### src/rtl/imem_arbiter_if.sv
// Fetch port, burst (loader/debug) port and instruction-memory port of imem_arbiter.
interface imem_arbiter_if #(
    parameter int ADDR_W = 32
);
    logic              f_req;
    logic [ADDR_W-1:0] f_addr;
    logic              f_gnt;
    logic              f_rvalid;
    logic [31:0]       f_rdata;

    logic              d_req;
    logic [ADDR_W-1:0] d_addr;
    logic [3:0]        d_len;
    logic              d_gnt;
    logic              d_rvalid;
    logic [31:0]       d_rdata;
    logic              d_last;
    logic              d_busy;

    logic              mem_ce;
    logic [ADDR_W-1:0] mem_addr;
    logic [31:0]       mem_data;

    logic              misalign;

    // Arbiter side.
    modport slave (
        input  f_req, f_addr, d_req, d_addr, d_len, mem_data,
        output f_gnt, f_rvalid, f_rdata,
        output d_gnt, d_rvalid, d_rdata, d_last, d_busy,
        output mem_ce, mem_addr, misalign
    );

    // Requesters plus memory side.
    modport master (
        output f_req, f_addr, d_req, d_addr, d_len, mem_data,
        input  f_gnt, f_rvalid, f_rdata,
        input  d_gnt, d_rvalid, d_rdata, d_last, d_busy,
        input  mem_ce, mem_addr, misalign
    );
endinterface

### src/rtl/imem_arbiter.sv
// Two-requester instruction-memory arbiter: single-word fetches and non-preemptible bursts.
// Define IMEM_ARB_RR_EN for round-robin on contested grants; default is fetch priority.
module imem_arbiter #(
    parameter int ADDR_W = 32
) (
    input  logic          clk,
    input  logic          rst,
    imem_arbiter_if.slave bus
);

    typedef enum logic [0:0] {
        IDLE  = 1'b0,
        BURST = 1'b1
    } state_e;

    localparam logic [ADDR_W-1:0] WORD_STEP = {{(ADDR_W-3){1'b0}}, 3'b100};

    state_e            state_q, state_d;
    logic [4:0]        cnt_q, cnt_d;
    logic [ADDR_W-1:0] addr_q, addr_d;
    logic              ptr_q, ptr_d;

    logic              f_rvalid_q, f_rvalid_d;
    logic              d_rvalid_q, d_rvalid_d;
    logic              d_last_q, d_last_d;
    logic              mis_q, mis_d;
    logic [31:0]       f_rdata_q, f_rdata_d;
    logic [31:0]       d_rdata_q, d_rdata_d;

    logic              f_gnt_s, d_gnt_s, burst_word_s, ce_s, last_s;
    logic [ADDR_W-1:0] maddr_s;

    function automatic logic [4:0] burst_words(input logic [3:0] len);
        burst_words = (len == 4'd0) ? 5'd16 : {1'b0, len};
    endfunction

    // Arbitration, burst sequencing and next values of the registered read path.
    always_comb begin
        state_d      = state_q;
        cnt_d        = cnt_q;
        addr_d       = addr_q;
        ptr_d        = ptr_q;
        f_gnt_s      = 1'b0;
        d_gnt_s      = 1'b0;
        burst_word_s = 1'b0;
        ce_s         = 1'b0;
        last_s       = 1'b0;
        maddr_s      = '0;

        case (state_q)
            IDLE: begin
                if (bus.f_req && bus.d_req) begin
`ifdef IMEM_ARB_RR_EN
                    if (ptr_q == 1'b0) begin
                        f_gnt_s = 1'b1;
                    end else begin
                        d_gnt_s = 1'b1;
                    end
                    ptr_d = ~ptr_q;
`else
                    f_gnt_s = 1'b1;
`endif
                end else if (bus.f_req) begin
                    f_gnt_s = 1'b1;
                end else if (bus.d_req) begin
                    d_gnt_s = 1'b1;
                end else begin
                    f_gnt_s = 1'b0;
                end

                if (f_gnt_s) begin
                    ce_s    = 1'b1;
                    maddr_s = {bus.f_addr[ADDR_W-1:2], 2'b00};
                end else if (d_gnt_s) begin
                    ce_s    = 1'b1;
                    maddr_s = {bus.d_addr[ADDR_W-1:2], 2'b00};
                    addr_d  = maddr_s;
                    // cnt holds the words still owed after the one issued now
                    cnt_d   = burst_words(bus.d_len) - 5'd1;
                    last_s  = (cnt_d == 5'd0);
                    if (cnt_d != 5'd0) begin
                        state_d = BURST;
                    end else begin
                        state_d = IDLE;
                    end
                end else begin
                    ce_s = 1'b0;
                end
            end

            BURST: begin
                burst_word_s = 1'b1;
                ce_s         = 1'b1;
                maddr_s      = addr_q + WORD_STEP;
                addr_d       = maddr_s;
                cnt_d        = cnt_q - 5'd1;
                last_s       = (cnt_q == 5'd1);
                if (cnt_q == 5'd1) begin
                    state_d = IDLE;
                end else begin
                    state_d = BURST;
                end
            end

            default: begin
                state_d = IDLE;
                cnt_d   = 5'd0;
            end
        endcase

        f_rvalid_d = f_gnt_s;
        d_rvalid_d = d_gnt_s | burst_word_s;
        d_last_d   = last_s;
        f_rdata_d  = f_gnt_s ? bus.mem_data : f_rdata_q;
        d_rdata_d  = (d_gnt_s | burst_word_s) ? bus.mem_data : d_rdata_q;

        if (f_gnt_s) begin
            mis_d = |bus.f_addr[1:0];
        end else if (d_gnt_s) begin
            mis_d = |bus.d_addr[1:0];
        end else begin
            mis_d = mis_q;
        end
    end

    // State, counter, pointer and read-path registers.
    always_ff @(posedge clk or negedge rst) begin
        if (!rst) begin
            state_q    <= IDLE;
            cnt_q      <= 5'd0;
            addr_q     <= '0;
            ptr_q      <= 1'b0;
            f_rvalid_q <= 1'b0;
            d_rvalid_q <= 1'b0;
            d_last_q   <= 1'b0;
            mis_q      <= 1'b0;
            f_rdata_q  <= 32'd0;
            d_rdata_q  <= 32'd0;
        end else begin
            state_q    <= state_d;
            cnt_q      <= cnt_d;
            addr_q     <= addr_d;
            ptr_q      <= ptr_d;
            f_rvalid_q <= f_rvalid_d;
            d_rvalid_q <= d_rvalid_d;
            d_last_q   <= d_last_d;
            mis_q      <= mis_d;
            f_rdata_q  <= f_rdata_d;
            d_rdata_q  <= d_rdata_d;
        end
    end

    // Grant-cycle outputs are combinational, so they are gated to force zero while reset is held.
    assign bus.f_gnt    = rst & f_gnt_s;
    assign bus.d_gnt    = rst & d_gnt_s;
    assign bus.mem_ce   = rst & ce_s;
    assign bus.mem_addr = rst ? maddr_s : '0;

    assign bus.f_rvalid = f_rvalid_q;
    assign bus.f_rdata  = f_rdata_q;
    assign bus.d_rvalid = d_rvalid_q;
    assign bus.d_rdata  = d_rdata_q;
    assign bus.d_last   = d_last_q;
    assign bus.d_busy   = (state_q == BURST);
    assign bus.misalign = mis_q;

endmodule

### src/flat_wrapper.sv
// flat-port wrapper written by rule: the top's interface ports become plain ports
module imem_arbiter_flat 
#(
    parameter int ADDR_W = 32
)
  (clk, rst, bus_f_req, bus_f_addr, bus_d_req, bus_d_addr, bus_d_len, bus_mem_data, bus_f_gnt, bus_f_rvalid, bus_f_rdata, bus_d_gnt, bus_d_rvalid, bus_d_rdata, bus_d_last, bus_d_busy, bus_mem_ce, bus_mem_addr, bus_misalign);
  imem_arbiter_if #(.ADDR_W(ADDR_W)) bus_i ();
  input  logic clk;
  input  logic rst;
  input wire logic [$bits(bus_i.f_req)-1:0] bus_f_req;
  input wire logic [$bits(bus_i.f_addr)-1:0] bus_f_addr;
  input wire logic [$bits(bus_i.d_req)-1:0] bus_d_req;
  input wire logic [$bits(bus_i.d_addr)-1:0] bus_d_addr;
  input wire logic [$bits(bus_i.d_len)-1:0] bus_d_len;
  input wire logic [$bits(bus_i.mem_data)-1:0] bus_mem_data;
  output wire logic [$bits(bus_i.f_gnt)-1:0] bus_f_gnt;
  output wire logic [$bits(bus_i.f_rvalid)-1:0] bus_f_rvalid;
  output wire logic [$bits(bus_i.f_rdata)-1:0] bus_f_rdata;
  output wire logic [$bits(bus_i.d_gnt)-1:0] bus_d_gnt;
  output wire logic [$bits(bus_i.d_rvalid)-1:0] bus_d_rvalid;
  output wire logic [$bits(bus_i.d_rdata)-1:0] bus_d_rdata;
  output wire logic [$bits(bus_i.d_last)-1:0] bus_d_last;
  output wire logic [$bits(bus_i.d_busy)-1:0] bus_d_busy;
  output wire logic [$bits(bus_i.mem_ce)-1:0] bus_mem_ce;
  output wire logic [$bits(bus_i.mem_addr)-1:0] bus_mem_addr;
  output wire logic [$bits(bus_i.misalign)-1:0] bus_misalign;
  assign bus_i.f_req = bus_f_req;
  assign bus_i.f_addr = bus_f_addr;
  assign bus_i.d_req = bus_d_req;
  assign bus_i.d_addr = bus_d_addr;
  assign bus_i.d_len = bus_d_len;
  assign bus_i.mem_data = bus_mem_data;
  assign bus_f_gnt = bus_i.f_gnt;
  assign bus_f_rvalid = bus_i.f_rvalid;
  assign bus_f_rdata = bus_i.f_rdata;
  assign bus_d_gnt = bus_i.d_gnt;
  assign bus_d_rvalid = bus_i.d_rvalid;
  assign bus_d_rdata = bus_i.d_rdata;
  assign bus_d_last = bus_i.d_last;
  assign bus_d_busy = bus_i.d_busy;
  assign bus_mem_ce = bus_i.mem_ce;
  assign bus_mem_addr = bus_i.mem_addr;
  assign bus_misalign = bus_i.misalign;
  imem_arbiter #(.ADDR_W(ADDR_W)) u_core (.clk(clk), .rst(rst), .bus(bus_i));
endmodule
### config.mk
export PLATFORM = ihp-sg13g2
export DESIGN_NAME = imem_arbiter_flat
export DESIGN_NICKNAME = d
export VERILOG_FILES = /design/src/rtl/imem_arbiter_if.sv /design/src/rtl/imem_arbiter.sv /design/src/flat_wrapper.sv
export SDC_FILE = /design/constraint.sdc
export NUM_CORES = 1
export LEC_CHECK = 0
export ABC_AREA = 1
export ABC_CLOCK_PERIOD_IN_PS = 4850
export BUFFER_PORTS_ARGS = -buffer_cell sg13g2_buf_2
export CORE_MARGIN = 20
export CORE_UTILIZATION = 40
export CTS_CLUSTER_DIAMETER = 80
export DETAILED_ROUTE_END_ITERATION = 8
export HOLD_SLACK_MARGIN = 0.05
export PLACE_DENSITY_LB_ADDON = 0.2
export SLEW_MARGIN = 25
export SYNTH_ARGS = -nofsm -noshare
export SYNTH_HDL_FRONTEND = slang
export SYNTH_SLANG_ARGS = --single-unit
### constraint.sdc
create_clock -name clk -period 4.85 [get_ports clk]
set_input_delay 0.2425 -clock clk [delete_from_list [all_inputs] [get_ports clk]]
set_output_delay 0.2425 -clock clk [all_outputs]
set_load 0.02 [all_outputs]
### ihp-sg13g2_excerpts/config.mk
# From ihp-sg13g2/config.mk (excerpt)
# The design's config.mk overrides what is set with ?=.
export DONT_USE_CELLS += \
sg13g2_lgcp_1 \
sg13g2_sighold \
sg13g2_slgcp_1 \
sg13g2_dfrbp_2
export IO_PLACER_V ?= Metal2
export IO_PLACER_H ?= Metal3
export MIN_ROUTING_LAYER    ?= Metal2
export MAX_ROUTING_LAYER    ?= Metal5
### ihp-sg13g2_excerpts/tech.lef
# From ihp-sg13g2/lef/sg13g2_tech.lef (excerpt)
LAYER Metal1
  TYPE ROUTING ;
  DIRECTION HORIZONTAL ;
  PITCH 0.42 ;
  WIDTH 0.16 ;
END Metal1
LAYER Metal2
  TYPE ROUTING ;
  DIRECTION VERTICAL ;
  PITCH 0.48 ;
  WIDTH 0.20 ;
END Metal2
LAYER Metal3
  TYPE ROUTING ;
  DIRECTION HORIZONTAL ;
  PITCH 0.42 ;
  WIDTH 0.20 ;
END Metal3
LAYER Metal4
  TYPE ROUTING ;
  DIRECTION VERTICAL ;
  PITCH 0.48 ;
  WIDTH 0.20 ;
END Metal4
LAYER Metal5
  TYPE ROUTING ;
  DIRECTION HORIZONTAL ;
  PITCH 0.42 ;
  WIDTH 0.20 ;
END Metal5
# From ihp-sg13g2/lef/sg13g2_stdcell.lef (excerpt)
SITE CoreSite
  CLASS CORE ;
  SIZE 0.48 BY 3.78 ;
END CoreSite
### ihp-sg13g2_excerpts/setRC.tcl
# From ihp-sg13g2/setRC.tcl (excerpt)
# kohm/um and pF/um, for estimates until the routed wires are extracted.
set_layer_rc -layer Metal2 -resistance 2.53519E-03 -capacitance 1.69121E-04
set_layer_rc -layer Metal3 -resistance 1.54329E-03 -capacitance 1.82832E-04
set_layer_rc -layer Metal4 -resistance 6.31424E-04 -capacitance 1.66454E-04
set_layer_rc -layer Metal5 -resistance 6.84051E-04 -capacitance 8.57431E-05
set_wire_rc -signal -resistance 2.07259E-03 -capacitance 1.73072E-04
set_wire_rc -clock -resistance 2.48603E-03 -capacitance 1.44812E-04
### ihp-sg13g2_excerpts/cells.lib
/* Excerpt of the cell library that the flow read, with its values unchanged. Cells: for some kinds
   of gate, the type with the most instances after synthesis of the first run. Some cells of the
   worst setup path after synthesis of the first run are included. Delay tables are given for some
   arcs of that path, cut to the rows and columns near its slews and loads. Further tables are
   examples, with their first few index points only. Other cells, attributes and tables are omitted.
   */
/* ihp-sg13g2/lib/sg13g2_stdcell_typ_1p20V_25C.lib */
library (sg13g2_stdcell_typ_1p20V_25C) {
  delay_model : table_lookup;
  capacitive_load_unit (1,pf);
  leakage_power_unit : "1pW";
  time_unit : "1ns";
  voltage_unit : "1V";
  input_threshold_pct_fall : 50;
  input_threshold_pct_rise : 50;
  nom_temperature : 25;
  nom_voltage : 1.2;
  output_threshold_pct_fall : 50;
  output_threshold_pct_rise : 50;
  slew_lower_threshold_pct_fall : 20;
  slew_lower_threshold_pct_rise : 20;
  slew_upper_threshold_pct_fall : 80;
  slew_upper_threshold_pct_rise : 80;
  operating_conditions (sg13g2_stdcell_typ_1p20V_25C) {
    process : 1;
    temperature : 25;
    voltage : 1.2;
  }
  lu_table_template (TIMING_DELAY_7x7ds1) {
    variable_1 : input_net_transition;
    variable_2 : total_output_net_capacitance;
  }
  power_lut_template (passive_POWER_7x1ds1) {
    variable_1 : input_transition_time;
  }
  cell (sg13g2_a21oi_1) {
    area : 9.072;
    cell_leakage_power : 114.477;
    pin (Y) {
      direction : "output";
      function : "!((A1*A2)+B1)";
      timing () {
        related_pin : "A1";
        timing_sense : negative_unate;
        timing_type : combinational;
        cell_rise (TIMING_DELAY_7x7ds1) {
          index_1 ("0.0186, 0.0966, 0.174");
          index_2 ("0.001, 0.0234, 0.039");
          values ( \
            "0.0469102, 0.178703, 0.268736", \
            "0.0726478, 0.211162, 0.301619", \
            "0.0867366, 0.238452, 0.33006" \
          );
        }
      }
    }
    pin (A1) {
      direction : "input";
      capacitance : 0.00301392;
    }
    pin (A2) {
      direction : "input";
      capacitance : 0.00304949;
    }
    pin (B1) {
      direction : "input";
      capacitance : 0.00287829;
    }
  }
  cell (sg13g2_dfrbpq_1) {
    area : 48.9888;
    cell_leakage_power : 510.516;
    pin (Q) {
      direction : "output";
      function : "IQ";
      timing () {
        related_pin : "CLK";
        timing_sense : non_unate;
        timing_type : rising_edge;
        cell_rise (TIMING_DELAY_7x7ds1) {
          index_1 ("0.0186, 0.0966, 0.174");
          index_2 ("0.001, 0.0234");
          values ( \
            "0.156312, 0.221556", \
            "0.193883, 0.259702", \
            "0.219552, 0.28525" \
          );
        }
      }
    }
    pin (CLK) {
      direction : "input";
      capacitance : 0.00276968;
      internal_power () {
        rise_power (passive_POWER_7x1ds1) {
          index_1 ("0.0186, 0.0966, 0.174");
          values ( \
            "0.0110468, 0.0106605, 0.0106869" \
          );
        }
      }
    }
    pin (D) {
      direction : "input";
      capacitance : 0.00141962;
    }
    pin (RESET_B) {
      direction : "input";
      capacitance : 0.00508666;
    }
    ff (IQ,IQN) {
      clear : "RESET_B'";
      clocked_on : "CLK";
      next_state : "D";
    }
  }
  cell (sg13g2_inv_1) {
    area : 5.4432;
    cell_leakage_power : 63.0032;
    pin (Y) {
      direction : "output";
      function : "!(A)";
    }
    pin (A) {
      direction : "input";
      capacitance : 0.00286745;
    }
  }
  cell (sg13g2_nand2_1) {
    area : 7.2576;
    cell_leakage_power : 81.2456;
    pin (Y) {
      direction : "output";
      function : "!(A*B)";
      timing () {
        related_pin : "A";
        timing_sense : negative_unate;
        timing_type : combinational;
        cell_rise (TIMING_DELAY_7x7ds1) {
          index_1 ("0.0186, 0.0966, 0.174");
          index_2 ("0.001, 0.0234");
          values ( \
            "0.022718, 0.0868603", \
            "0.0437056, 0.129513", \
            "0.0541793, 0.163308" \
          );
        }
      }
    }
    pin (A) {
      direction : "input";
      capacitance : 0.00288593;
    }
    pin (B) {
      direction : "input";
      capacitance : 0.00297812;
    }
  }
  cell (sg13g2_nand2_2) {
    area : 10.8864;
    pin (Y) {
      direction : "output";
      function : "!(A*B)";
      timing () {
        related_pin : "A";
        timing_sense : negative_unate;
        timing_type : combinational;
        cell_fall (TIMING_DELAY_7x7ds1) {
          index_1 ("0.0966, 0.174, 0.3294");
          index_2 ("0.001, 0.0468, 0.078");
          values ( \
            "0.0486642, 0.169885, 0.237191", \
            "0.0604594, 0.205843, 0.277278", \
            "0.0763355, 0.262417, 0.345925" \
          );
        }
      }
    }
    pin (A) {
      direction : "input";
      capacitance : 0.00559162;
    }
    pin (B) {
      direction : "input";
      capacitance : 0.00571313;
    }
  }
  cell (sg13g2_nand3_1) {
    area : 9.072;
    pin (Y) {
      direction : "output";
      function : "!(A*B*C)";
      timing () {
        related_pin : "A";
        timing_sense : negative_unate;
        timing_type : combinational;
        cell_fall (TIMING_DELAY_7x7ds1) {
          index_1 ("0.0186, 0.0966, 0.174, 0.3294");
          index_2 ("0.001, 0.0234");
          values ( \
            "0.0439296, 0.180243", \
            "0.0694206, 0.217081", \
            "0.0856332, 0.252329", \
            "0.108146, 0.311207" \
          );
        }
      }
    }
    pin (A) {
      direction : "input";
      capacitance : 0.00287977;
    }
    pin (B) {
      direction : "input";
      capacitance : 0.00300949;
    }
    pin (C) {
      direction : "input";
      capacitance : 0.00297917;
    }
  }
  cell (sg13g2_nor2_1) {
    area : 7.2576;
    cell_leakage_power : 82.9235;
    pin (Y) {
      direction : "output";
      function : "!(A+B)";
    }
    pin (A) {
      direction : "input";
      capacitance : 0.00304068;
    }
    pin (B) {
      direction : "input";
      capacitance : 0.00291906;
    }
  }
  cell (sg13g2_nor3_2) {
    area : 16.3296;
    pin (Y) {
      direction : "output";
      function : "!(A+B+C)";
      timing () {
        related_pin : "C";
        timing_sense : negative_unate;
        timing_type : combinational;
        cell_rise (TIMING_DELAY_7x7ds1) {
          index_1 ("0.0186, 0.0966, 0.174, 0.3294");
          index_2 ("0.001, 0.0468");
          values ( \
            "0.0462979, 0.253526", \
            "0.0695274, 0.282839", \
            "0.0837911, 0.313448", \
            "0.103388, 0.372808" \
          );
        }
      }
    }
    pin (A) {
      direction : "input";
      capacitance : 0.00575969;
    }
    pin (B) {
      direction : "input";
      capacitance : 0.0057518;
    }
    pin (C) {
      direction : "input";
      capacitance : 0.00557185;
    }
  }
}
### Cells and area after synthesis of the first run, for the excerpt's cell types

Instances and area
* dfrbpq_1: count 104, total area 5094.8 um^2
* inv_1: count 86, total area 468.1 um^2
* a21oi_1: count 79, total area 716.7 um^2
* nor2_1: count 76, total area 551.6 um^2
* nand2_1: count 64, total area 464.5 um^2
* nand3_1: count 20, total area 181.4 um^2
* nor3_2: count 6, total area 98.0 um^2
* nand2_2: count 3, total area 32.7 um^2
* other types (21): count 191, total area 1870.3 um^2
* total: count 629, total area 9478.0 um^2

### Worst setup path after synthesis of the first run, arc by arc

OpenSTA, ideal clock, no wires.

* path type: reg2out
* launch clock arrival: 0.0000 ns

Arc by arc
* dfrbpq_1: timing arc CLK->Q, edges rise->rise, input slew 0.0000 ns, output load 0.0089 pF, cell delay 0.1702 ns
* nand2_2: timing arc B->Y, edges rise->fall, input slew 0.0474 ns, output load 0.0141 pF, cell delay 0.0723 ns
* nor3_2: timing arc C->Y, edges fall->rise, input slew 0.0579 ns, output load 0.0058 pF, cell delay 0.0801 ns
* nand4_1: timing arc A->Y, edges rise->fall, input slew 0.0786 ns, output load 0.0142 pF, cell delay 0.1859 ns
* nor3_2: timing arc C->Y, edges fall->rise, input slew 0.1921 ns, output load 0.0058 pF, cell delay 0.1107 ns
* nand4_1: timing arc A->Y, edges rise->fall, input slew 0.0984 ns, output load 0.0142 pF, cell delay 0.1936 ns
* nor3_2: timing arc C->Y, edges fall->rise, input slew 0.1936 ns, output load 0.0058 pF, cell delay 0.1110 ns
* nand4_1: timing arc A->Y, edges rise->fall, input slew 0.0986 ns, output load 0.0142 pF, cell delay 0.1937 ns
* nor3_2: timing arc C->Y, edges fall->rise, input slew 0.1936 ns, output load 0.0088 pF, cell delay 0.1260 ns
* nand3_1: timing arc A->Y, edges rise->fall, input slew 0.1153 ns, output load 0.0142 pF, cell delay 0.1630 ns
* nor3_2: timing arc C->Y, edges fall->rise, input slew 0.1487 ns, output load 0.0088 pF, cell delay 0.1172 ns
* nand3_1: timing arc A->Y, edges rise->fall, input slew 0.1090 ns, output load 0.0168 pF, cell delay 0.1784 ns
* nor3_2: timing arc C->Y, edges fall->rise, input slew 0.1669 ns, output load 0.0086 pF, cell delay 0.1204 ns
* nand2_2: timing arc A->Y, edges rise->fall, input slew 0.1107 ns, output load 0.0058 pF, cell delay 0.0638 ns
* nand2_1: timing arc A->Y, edges fall->rise, input slew 0.0460 ns, output load 0.0029 pF, cell delay 0.0362 ns
* nand3_1: timing arc A->Y, edges rise->fall, input slew 0.0278 ns, output load 0.0061 pF, cell delay 0.0782 ns
* a21oi_1: timing arc A1->Y, edges fall->rise, input slew 0.0759 ns, output load 0.0200 pF, cell delay 0.1818 ns

* arrival: 2.1825 ns
* required time: 4.6075 ns
* slack: 2.4250 ns

==> out/results.tsv, run 1 <==
metric	value	unit
Lkg Pwr	754	nW
slowest CP cell	nand4_1	
Metal4 WL	280	µm
max-fanout violation count	1	
Data arrival, critical path	2.99	ns
vias in the first global route	5216	
Seq pwr share	0.495	
largest net degree at the start of global routing	17	
clock power share	0.210	
DRT antenna net count	0	
run status	finished, violations left	
Min-Delay Path Class	in2reg	
Slew HR	0.812	
Nets	987	
I/O pins	208	
skew final	0.00351	ns
Tightest Pin Transition	0.471	ns
Pre-antenna DRT Iters	4	
Tot GR Track Use	0.0829	
CTS max path bufs	2	
internal power	2.54	mW
clk sinks	104	
Die Y	194	µm
pwr/cell area	289	nW/µm²
Core ar.	23200	µm²
Via Count	5079	
Comb pwr share	0.295	
CP Capture Type	output pin	
Worst VDD drop	0.00305	V
First DRT Iteration DRCs	180	
top layer in use	Metal4	
DP HPWL	19700	µm
Non-Filler Instances	889	
delay-heaviest family, CP	simple AND/OR/NAND/NOR gates	
crit path max fanout	4	
Psw	1.03	mW
routability cong.	0.566	
Seq cells post-synth	104	
crit path time final	3.24	ns
Post-CTS Setup Bufs	0	
fin. max-slew vios	0	
clk slew on worst S/H paths	0.03	ns
Worst setup SP type	flop	
share of post-route cells with drive strength above 1	0.263	
Max Fclk	309	MHz
Synth-to-Final Area Change	30.2	%
post-synth cell types	29	
dpl ws	1.95	ns
number of I/O port buffers	205	
wire length per cell	26.7	µm
Avg Cell Area, Syn	15.1	µm²
critical path class	reg2out	
CP most frequent cell	nor3_2	
RSZ-0062 raised after global routing	no	
max incr delay on CP	0.26	ns
Max Cap Violations	0	
overall power	3.57	mW
Post-Route WL	23700	µm
Net Sw Frac	0.289	
commonest non-fill, non-tap cell in the layout	buf_2	
most frequent cells in the layout	205 x buf_2, 104 x dfrbpq_1, 94 x inv_1	
register area share after synthesis	0.538	
CTS tree	built	
post_cts resized	0	
setup TNS	0	ns
die area	37600	µm²
synth warn	1	
Skew-Pair Late Insertion Delay	0.29	ns
H-tree depth	4	
Final WS setup	1.61	ns
number of clock buffers inserted by TritonCTS	17	
# Taps	0	
final core occ	0.531	
CP cell instances	nand2_2 -> nor3_2 -> nand4_1 -> nor3_2 -> nand4_1 -> nor3_2 -> nand4_1 -> nor3_2 -> nand3_1 -> nor3_2 -> nand3_1 -> nor3_2 -> nand2_2 -> nand2_1 -> nand3_1 -> a21oi_1 -> buf_2	
# hold bufs at CTS	0	
wl on Metal2	13400	µm
Die X	194	µm
DR vias/cell	5.71	
Top FF cell, synth	dfrbpq_1	
first-pass GRT wire length	35700	µm
Inst Count DP	864	
Rows	40	
Worst Path Buf+Inv	1	
Mapped Cells	629	
DR WL Metal3	10100	µm
failing checks	max-fanout violations	
Initial Utilization	0.408	
Root Driver	buf_8	
GRT overflow	0	
Final Hold Viols	0	
initial antenna violation count	0	
# setup viols final	0	
Tcrit/Tclk final	0.667	
Critical Path RT	4.61	ns
Synth Cell Area	9480	µm²
DR DRC count	0	
number of diodes	0	
-- power groups by stage --
stage | Clock, mW | Combinational [mW] | Sequential [mW]
finish | 0.751 | 1.05 | 1.77
global route | 0.797 | 1.16 | 1.79
CTS | 0.766 | 1.06 | 1.77
detailed placement | 0 | 1.06 | 1.77
global placement | 0 | 1.04 | 1.77
floorplan | 0 | 0.506 | 1.87
-- per-layer routing --
layer	vias up	global-route usage
Metal5	-	0
Metal4	0	0.000720
Metal3	59	0.126
Metal2	2334	0.215
Metal1	2686	-
-- layout make-up --
type | count | area (µm²)
Fill cell | 1352 | 10900
Timing Repair Buffer | 273 | 2350
Tie cell | 2 | 14.5
Clock buffer | 17 | 749
Sequential cell | 104 | 5090
Clock inverter | 8 | 43.5
Multi-Input combinational cell | 398 | 3610
Inverter | 87 | 475
-- sequential cells by signal (all words and copies together) (netlist names) --
| signal | count |
|---|---|
| u_core.addr_q | 30 |
| u_core.bus.misalign | 1 |
| u_core.bus.f_rdata | 32 |
| u_core.bus.d_busy | 1 |
| u_core.bus.d_rvalid | 1 |
| u_core.cnt_q | 5 |
| u_core.bus.f_rvalid | 1 |
| u_core.bus.d_rdata | 32 |
| u_core.bus.d_last | 1 |
-- per-stage QoR --
step / hold WS, ns / instance area, µm²
final: 0.130 / 12300
after global routing: 0.106 / 12300
after CTS: 0.102 / 12300
after detailed placement: 0.280 / 11500
after global placement: 0.278 / 11500
after floorplan: 0.271 / 9490
-- cells in the mapped netlist, types with 2 or more instances --
cell type	count	share of area
a221oi_1	2	0.0031
a22oi_1	58	0.066
nand4_1	3	0.0034
nor3_1	5	0.0048
dfrbpq_1	104	0.54
nand2_2	3	0.0034
nor2_1	76	0.058
nand2_1	64	0.049
inv_1	86	0.049
a21oi_1	79	0.076
nand3_1	20	0.019
o21ai_1	40	0.038
buf_2	2	0.0019
nor2b_1	27	0.026
mux2_1	6	0.011
buf_1	36	0.028
nor3_2	6	0.010
-- cell families after synthesis --
kind of cell	Yosys count	share of synthesized area
compound gates	180	0.185
xor+xnor	1	0.00153
buf+inv	126	0.0812
flops	104	0.538
mux	6	0.0115
other cells	1	0.000766
simple gates	211	0.183
-- worst register-to-register path, stage by stage (launching register included) --
cell,delay (ns)
dfrbpq_1,0.19
nand2_2,0.09
nor3_2,0.11
nand4_1,0.26
nor3_2,0.14
nand4_1,0.23
nor3_2,0.13
nand4_1,0.24
nor3_2,0.16
nand3_1,0.22
nor3_2,0.14
nand3_1,0.21
nor2_2,0.14
inv_1,0.08
nand2_1,0.04
nand3_1,0.09
a22oi_1,0.10
-- final timing paths --
| check | from | end | slack (ns) | cells after the start |
|---|---|---|---|---|
| worst max-delay path | u_core.addr_q[3] | bus_mem_addr[31] | 1.61 | 17 |
| worst min-delay path | bus_mem_data[7] | u_core.bus.f_rdata[7] | 0.13 | 3 |
| worst max register to register | u_core.addr_q[3] | u_core.addr_q[28] | 2.16 | 16 |
| worst min register to register | u_core.bus.d_rdata[6] | u_core.bus.d_rdata[6] | 0.29 | 2 |
| max in group asynchronous | rst | u_core.bus.f_rdata[2] | 3.47 | 6 |
| min in group asynchronous | rst | u_core.addr_q[28] | 0.19 | 1 |
No activity file was read; power rests on OpenSTA's default activity.
==> inputs of run 2 (changes only) <==
--- a/config.mk
+++ b/config.mk
@@ -6,7 +6,7 @@
 export NUM_CORES = 1
 export LEC_CHECK = 0
 export ABC_AREA = 1
-export ABC_CLOCK_PERIOD_IN_PS = 4850
+export ABC_CLOCK_PERIOD_IN_PS = 3000
 export BUFFER_PORTS_ARGS = -buffer_cell sg13g2_buf_2
 export CORE_MARGIN = 20
 export CORE_UTILIZATION = 40
==> constraint.sdc (replaced) <==
create_clock -name clk -period 3 [get_ports clk]
set_input_delay 0.15 -clock clk [delete_from_list [all_inputs] [get_ports clk]]
set_output_delay 0.15 -clock clk [all_outputs]
set_load 0.02 [all_outputs]
==> out/results.tsv, run 2 (same netlist as run 1, synthesis figures left out) <==
metric	value	unit	change
Die Y	194	µm	unchanged
DR DRC count	0		unchanged
number of clock buffers inserted by TritonCTS	17		unchanged
Skew-Pair Late Insertion Delay	0.30	ns	about the same
dpl ws	0.236	ns	-1.72 ns
pwr/cell area	450	nW/µm²	+56%
Tcrit/Tclk final	0.935		
number of I/O port buffers	205		unchanged
Worst setup SP type	flop		
fin. max-slew vios	0		unchanged
skew final	0.00920	ns	+0.00569 ns
# setup viols final	0		unchanged
Max Cap Violations	0		unchanged
wire length per cell	26.6	µm	-0.38%
slowest CP cell	nand3_1		
wl on Metal2	13800	µm	+2.9%
Lkg Pwr	729	nW	-3.4%
Via Count	5218		+2.7%
CP cell instances	nand2_2 -> nor3_2 -> nand4_1 -> nor3_2 -> nand4_1 -> buf_2 -> nor3_2 -> nand4_1 -> nor3_2 -> nand3_1 -> nor3_2 -> nand3_1 -> buf_4 -> nor3_2 -> nand2_2 -> nand2_2 -> nand3_1 -> a21oi_1 -> buf_2		
failing checks	max-fanout violations		
DR WL Metal3	10400	µm	+3.1%
run status	finished, violations left		
CP Capture Type	output pin		
clk sinks	104		unchanged
Initial Utilization	0.408		unchanged
Rows	40		unchanged
vias in the first global route	5431		+4.1%
Tot GR Track Use	0.0862		+0.00327
max incr delay on CP	0.21	ns	-0.05 ns
# Taps	0		unchanged
Final Hold Viols	0		unchanged
DP HPWL	19900	µm	+1.0%
Worst VDD drop	0.00501	V	+65%
initial antenna violation count	0		unchanged
CTS tree	built		
clk slew on worst S/H paths	0.03	ns	about the same
Core ar.	23200	µm²	unchanged
first-pass GRT wire length	37200	µm	+4.1%
final core occ	0.555		+0.0239
CP most frequent cell	nor3_2		
most frequent cells in the layout	206 x buf_2, 103 x dfrbpq_1, 94 x inv_1		
Nets	1024		+3.7%
die area	37600	µm²	unchanged
number of fill cells in the layout	1316		-2.7%
Final WS setup	0.196	ns	-1.42 ns
H-tree depth	4		unchanged
crit path time final	2.80	ns	
Design Area, Final	12900	µm²	+4.5%
number of diodes	0		unchanged
I/O pins	208		unchanged
largest net degree at the start of global routing	17		unchanged
Pre-antenna DRT Iters	4		unchanged
Max Fclk	357	MHz	
Min-Delay Path Class	in2reg		
Synth-to-Final Area Change	36.0	%	
delay-heaviest family, CP	simple AND/OR/NAND/NOR gates		
Worst Path Buf+Inv	3		+2
Tightest Pin Transition	0.476	ns	+0.00473 ns
max-fanout violation count	1		unchanged
Post-Route WL	24600	µm	+3.8%
critical path class	reg2out		
Placed Area	11500	µm²	unchanged
Die X	194	µm	unchanged
DR vias/cell	5.63		-1.4%
Root Driver	buf_8		
DRT antenna net count	0		unchanged
Slew HR	0.810		-0.00189
routability cong.	0.567		+0.28%
crit path max fanout	4		unchanged
commonest non-fill, non-tap cell in the layout	buf_2		
Data arrival, critical path	2.65	ns	-0.34 ns
Critical Path RT	2.85	ns	-1.76 ns
CTS max path bufs	2		unchanged
First DRT Iteration DRCs	224		+24%
share of post-route cells with drive strength above 1	0.257		-0.00620
Metal4 WL	472	µm	+69%
GRT overflow	0		unchanged
==> run 2: cell types whose count changed in the layout (fill, tap and decap cells not counted), sizes merged <==
cell,before,now
dlygate4sd3,0,30
buf,290,297
==> run 2: path summary, 6_finish.rpt <==
check,from,end,slack [ns],depth (start not counted)
min in group asynchronous,rst,u_core.addr_q[2],0.12,1
min,bus_mem_data[10],u_core.bus.f_rdata[10],0.06,3
max,u_core.addr_q[3],bus_mem_addr[31],0.20,19
min reg2reg,u_core.bus.d_rdata[3],u_core.bus.d_rdata[3],0.29,2
max in group asynchronous,rst,u_core.bus.d_rdata[2],1.73,6
max reg2reg,u_core.addr_q[3],u_core.addr_q[31],0.66,18
==> run 2: repair_timing <==
action / 4_1_cts / 5_1_grt
gates cloned: 0 / 0
hold buffers: 30 / 0
gates resized for setup: 0 / 2
setup endpoints to repair: 4 / 5
pin swaps: 2 / 5
hold endpoints to repair: 58 / 0
setup buffers: 2 / 5
==> run 2: layout make-up <==
class / count / area, µm² / area share
clock inverter: 8 / 43.5 / 0.00338
inverter: 87 / 475 / 0.0369
tie: 2 / 14.5 / 0.00113
multi-input combinational: 398 / 3610 / 0.280
sequential: 104 / 5100 / 0.395
timing repair buffer: 310 / 2900 / 0.225
clock buffer: 17 / 749 / 0.0581
==> run 2: through the flow <==
step / std cells / hold WS [ns] / setup TNS (ns) / total power, mW
3_3_place_gp: 864 / 0.277 / 0 / 4.53
5_1_grt: 926 / 0.0629 / -0.0207 / 6.10
6_report: 926 / 0.0623 / 0 / 5.80
2_1_floorplan: 630 / 0.247 / 0 / 3.84
4_1_cts: 921 / 0.0535 / 0 / 5.83
3_5_place_dp: 864 / 0.283 / 0 / 4.58
==> run 2: where the power goes <==
part           switching, mW  internal [mW]  total (mW)
clock network          0.407          0.806        1.21
logic                   1.08          0.657        1.73
registers              0.194           2.66        2.85
total                   1.68           4.12        5.80
==> run 2: tightest hold or removal path, delay by kind of cell <==
family / cells / cell delay [ns]
buffers and inverters: 2 / 0.10
AOI/OAI and AO/OA: 1 / 0.06
==> run 2: per-layer routing <==
layer / up-vias / share of wire / track usage
Metal1: 2764 / - / -
Metal2: 2367 / 0.56 / 0.223
Metal3: 87 / 0.42 / 0.131
Metal4: 0 / 0.019 / 0.000720
Metal5: - / 0 / 0
==> inputs of run 3 (changes only) <==
--- a/config.mk
+++ b/config.mk
@@ -7,11 +7,11 @@
 export LEC_CHECK = 0
 export ABC_AREA = 1
 export ABC_CLOCK_PERIOD_IN_PS = 3000
-export BUFFER_PORTS_ARGS = -buffer_cell sg13g2_buf_2
 export CORE_MARGIN = 20
 export CORE_UTILIZATION = 40
 export CTS_CLUSTER_DIAMETER = 80
 export DETAILED_ROUTE_END_ITERATION = 8
+export DONT_BUFFER_PORTS = 1
 export HOLD_SLACK_MARGIN = 0.05
 export PLACE_DENSITY_LB_ADDON = 0.2
 export SLEW_MARGIN = 25
==> out/results.tsv, run 3 (same netlist as run 1, synthesis figures left out) <==
metric	value	unit	change
run status	finished, violations left		
failing checks	negative hold slack, max-fanout violations		
First DRT Iteration DRCs	273		+22%
CP most frequent cell	nor3_2		
first-pass GRT wire length	33400	µm	-10%
Tot GR Track Use	0.0797		-0.00649
Root Driver	buf_8		
H-tree depth	4		unchanged
clk slew on worst S/H paths	0.03	ns	about the same
I/O pins	208		unchanged
setup TNS	0	ns	unchanged
Pre-antenna DRT Iters	4		unchanged
number of I/O port buffers	0		-100%
CTS tree	built		
Skew-Pair Late Insertion Delay	0.30	ns	about the same
max incr delay on CP	0.19	ns	-0.02 ns
routability cong.	0.564		-0.55%
critical path class	reg2out		
Worst VDD drop	0.00397	V	-21%
Die Y	194	µm	unchanged
Max Fclk	356	MHz	-0.26%
Hold WS	-0.0189	ns	-0.0813 ns
die area	37600	µm²	unchanged
Rows	40		unchanged
Tcrit/Tclk final	0.937		+0.00248
Inst Count DP	646		-25%
Min-Delay Path Class	in2async		
Critical Path RT	2.85	ns	about the same
FF-to-FF path depth	21		+3
crit path max fanout	4		unchanged
# Taps	0		unchanged
Core ar.	23200	µm²	unchanged
Synth-to-Final Area Change	18.6	%	
DR vias/cell	6.32		+12%
Nets	827		-19%
number of stages on the worst setup path	21		+2
Worst Path Buf+Inv	5		+2
Post-Route WL	22700	µm	-7.6%
number of diodes	0		unchanged
final core occ	0.484		-0.0711
slowest CP cell	dfrbpq_2		
# setup viols final	0		unchanged
DP HPWL	17400	µm	-12%
largest net degree at the start of global routing	95		+78
RSZ-0062 raised after global routing	yes		
crit path time final	2.81	ns	+0.00745 ns
CP Capture Type	output pin		
CTS max path bufs	2		unchanged
Via Count	4606		-12%
wire length per cell	31.2	µm	+17%
initial antenna violation count	0		unchanged
fin. max-slew vios	0		unchanged
CP cell instances	nand2_2 -> nor3_2 -> nand4_1 -> buf_2 -> nor3_2 -> nand4_1 -> buf_2 -> nor3_2 -> nand4_1 -> buf_2 -> nor3_2 -> nand3_1 -> nor3_2 -> nand3_1 -> buf_4 -> nor3_2 -> nand2_2 -> nand2_2 -> nand3_1 -> a21oi_1 -> buf_2		
share of post-route cells with drive strength above 1	0.0549		-0.202
Initial Utilization	0.408		unchanged
DRT antenna net count	0		unchanged
most frequent cells in the layout	102 x dfrbpq_1, 94 x inv_1, 76 x nor2_1, 76 x a21oi_1, 64 x buf_1		
Tightest Pin Transition	0.467	ns	-0.00845 ns
Non-Filler Instances	729		-21%
clk sinks	104		unchanged
Lkg Pwr	815	nW	+12%
max-fanout violation count	1		unchanged
pwr/cell area	487	nW/µm²	+8.2%
Slew HR	0.814		+0.00337
Max Cap Violations	0		unchanged
commonest non-fill, non-tap cell in the layout	dfrbpq_1		
skew final	0.00419	ns	-0.00501 ns
Die X	194	µm	unchanged
Worst setup SP type	flop		
DR DRC count	0		unchanged
Data arrival, critical path	2.66	ns	about the same
GRT overflow	0		unchanged
number of clock buffers inserted by TritonCTS	17		unchanged
vias in the first global route	4634		-15%
delay-heaviest family, CP	simple AND/OR/NAND/NOR gates		
Final Hold Viols	6		+6
## run 3: cell count changes in the layout (fill, tap and decap cells not counted)
cell	before	now
dfrbpq_2	1	2
dlygate4sd3_1	30	44
a21oi_1	79	76
dfrbpq_1	103	102
buf_2	206	4
a21oi_2	0	3
buf_1	73	64
## run 3: worst paths after layout
path / to / start / slack, ns
hold / removal: u_core.addr_q[31] / rst / -0.02
min in group clk: u_core.addr_q[27] / bus_d_addr[27] / 0.08
hold reg to reg: u_core.cnt_q[4] / u_core.cnt_q[4] / 0.30
setup / recovery: bus_mem_addr[31] / u_core.addr_q[2] / 0.19
setup reg to reg: u_core.addr_q[29] / u_core.addr_q[2] / 0.55
max in group asynchronous: u_core.addr_q[26] / rst / 2.41
## run 3: area by class of cell
type / instances / area, µm²
Clock buffer: 17 / 749
Clock inverter: 8 / 43.5
Fill cell: 1370 / 12000
Inverter: 87 / 475
Multi-Input combinational cell: 398 / 3630
Sequential cell: 104 / 5100
Tie cell: 2 / 14.5
Timing Repair Buffer: 113 / 1230
## run 3: timing repair
item                                    in CTS  in global routing
gates resized for setup                      0                  7
setup buffers                                3                 11
hold buffers                                43                  1
pin swaps                                    2                  9
endpoints found under the hold margin       78                  1
endpoints found under the setup margin       4                  6
## run 3: per-layer routing
layer   track usage  wire length, µm
Metal4            0              546
Metal5            0                0
Metal3        0.124             9870
Metal2        0.203            12300
## run 3: stage by stage
stage	total power [mW]	setup slack, ns	cell area [µm²]
after CTS	5.49	0.0399	11100
after detailed placement	4.20	0.233	9590
after floorplan	3.84	0.668	9490
after global routing	5.76	-0.0251	11200
after global placement	4.17	0.328	9590
final	5.47	0.189	11200
## run 3: power breakdown
| part | switching, mW | internal, mW |
|---|---|---|
| Clock | 0.419 | 0.806 |
| Combinational | 0.724 | 0.408 |
| Sequential | 0.452 | 2.66 |
| Total | 1.59 | 3.88 |
## run 3: worst register-to-register path, delay by kind of cell, from the launching register on
kind | cells | stage delay, ns
flip-flops | 1 | 0.19
AND/OR/NAND/NOR | 15 | 1.54
AO/OA/AOI/OAI | 1 | 0.06
buffers and inverters | 5 | 0.54
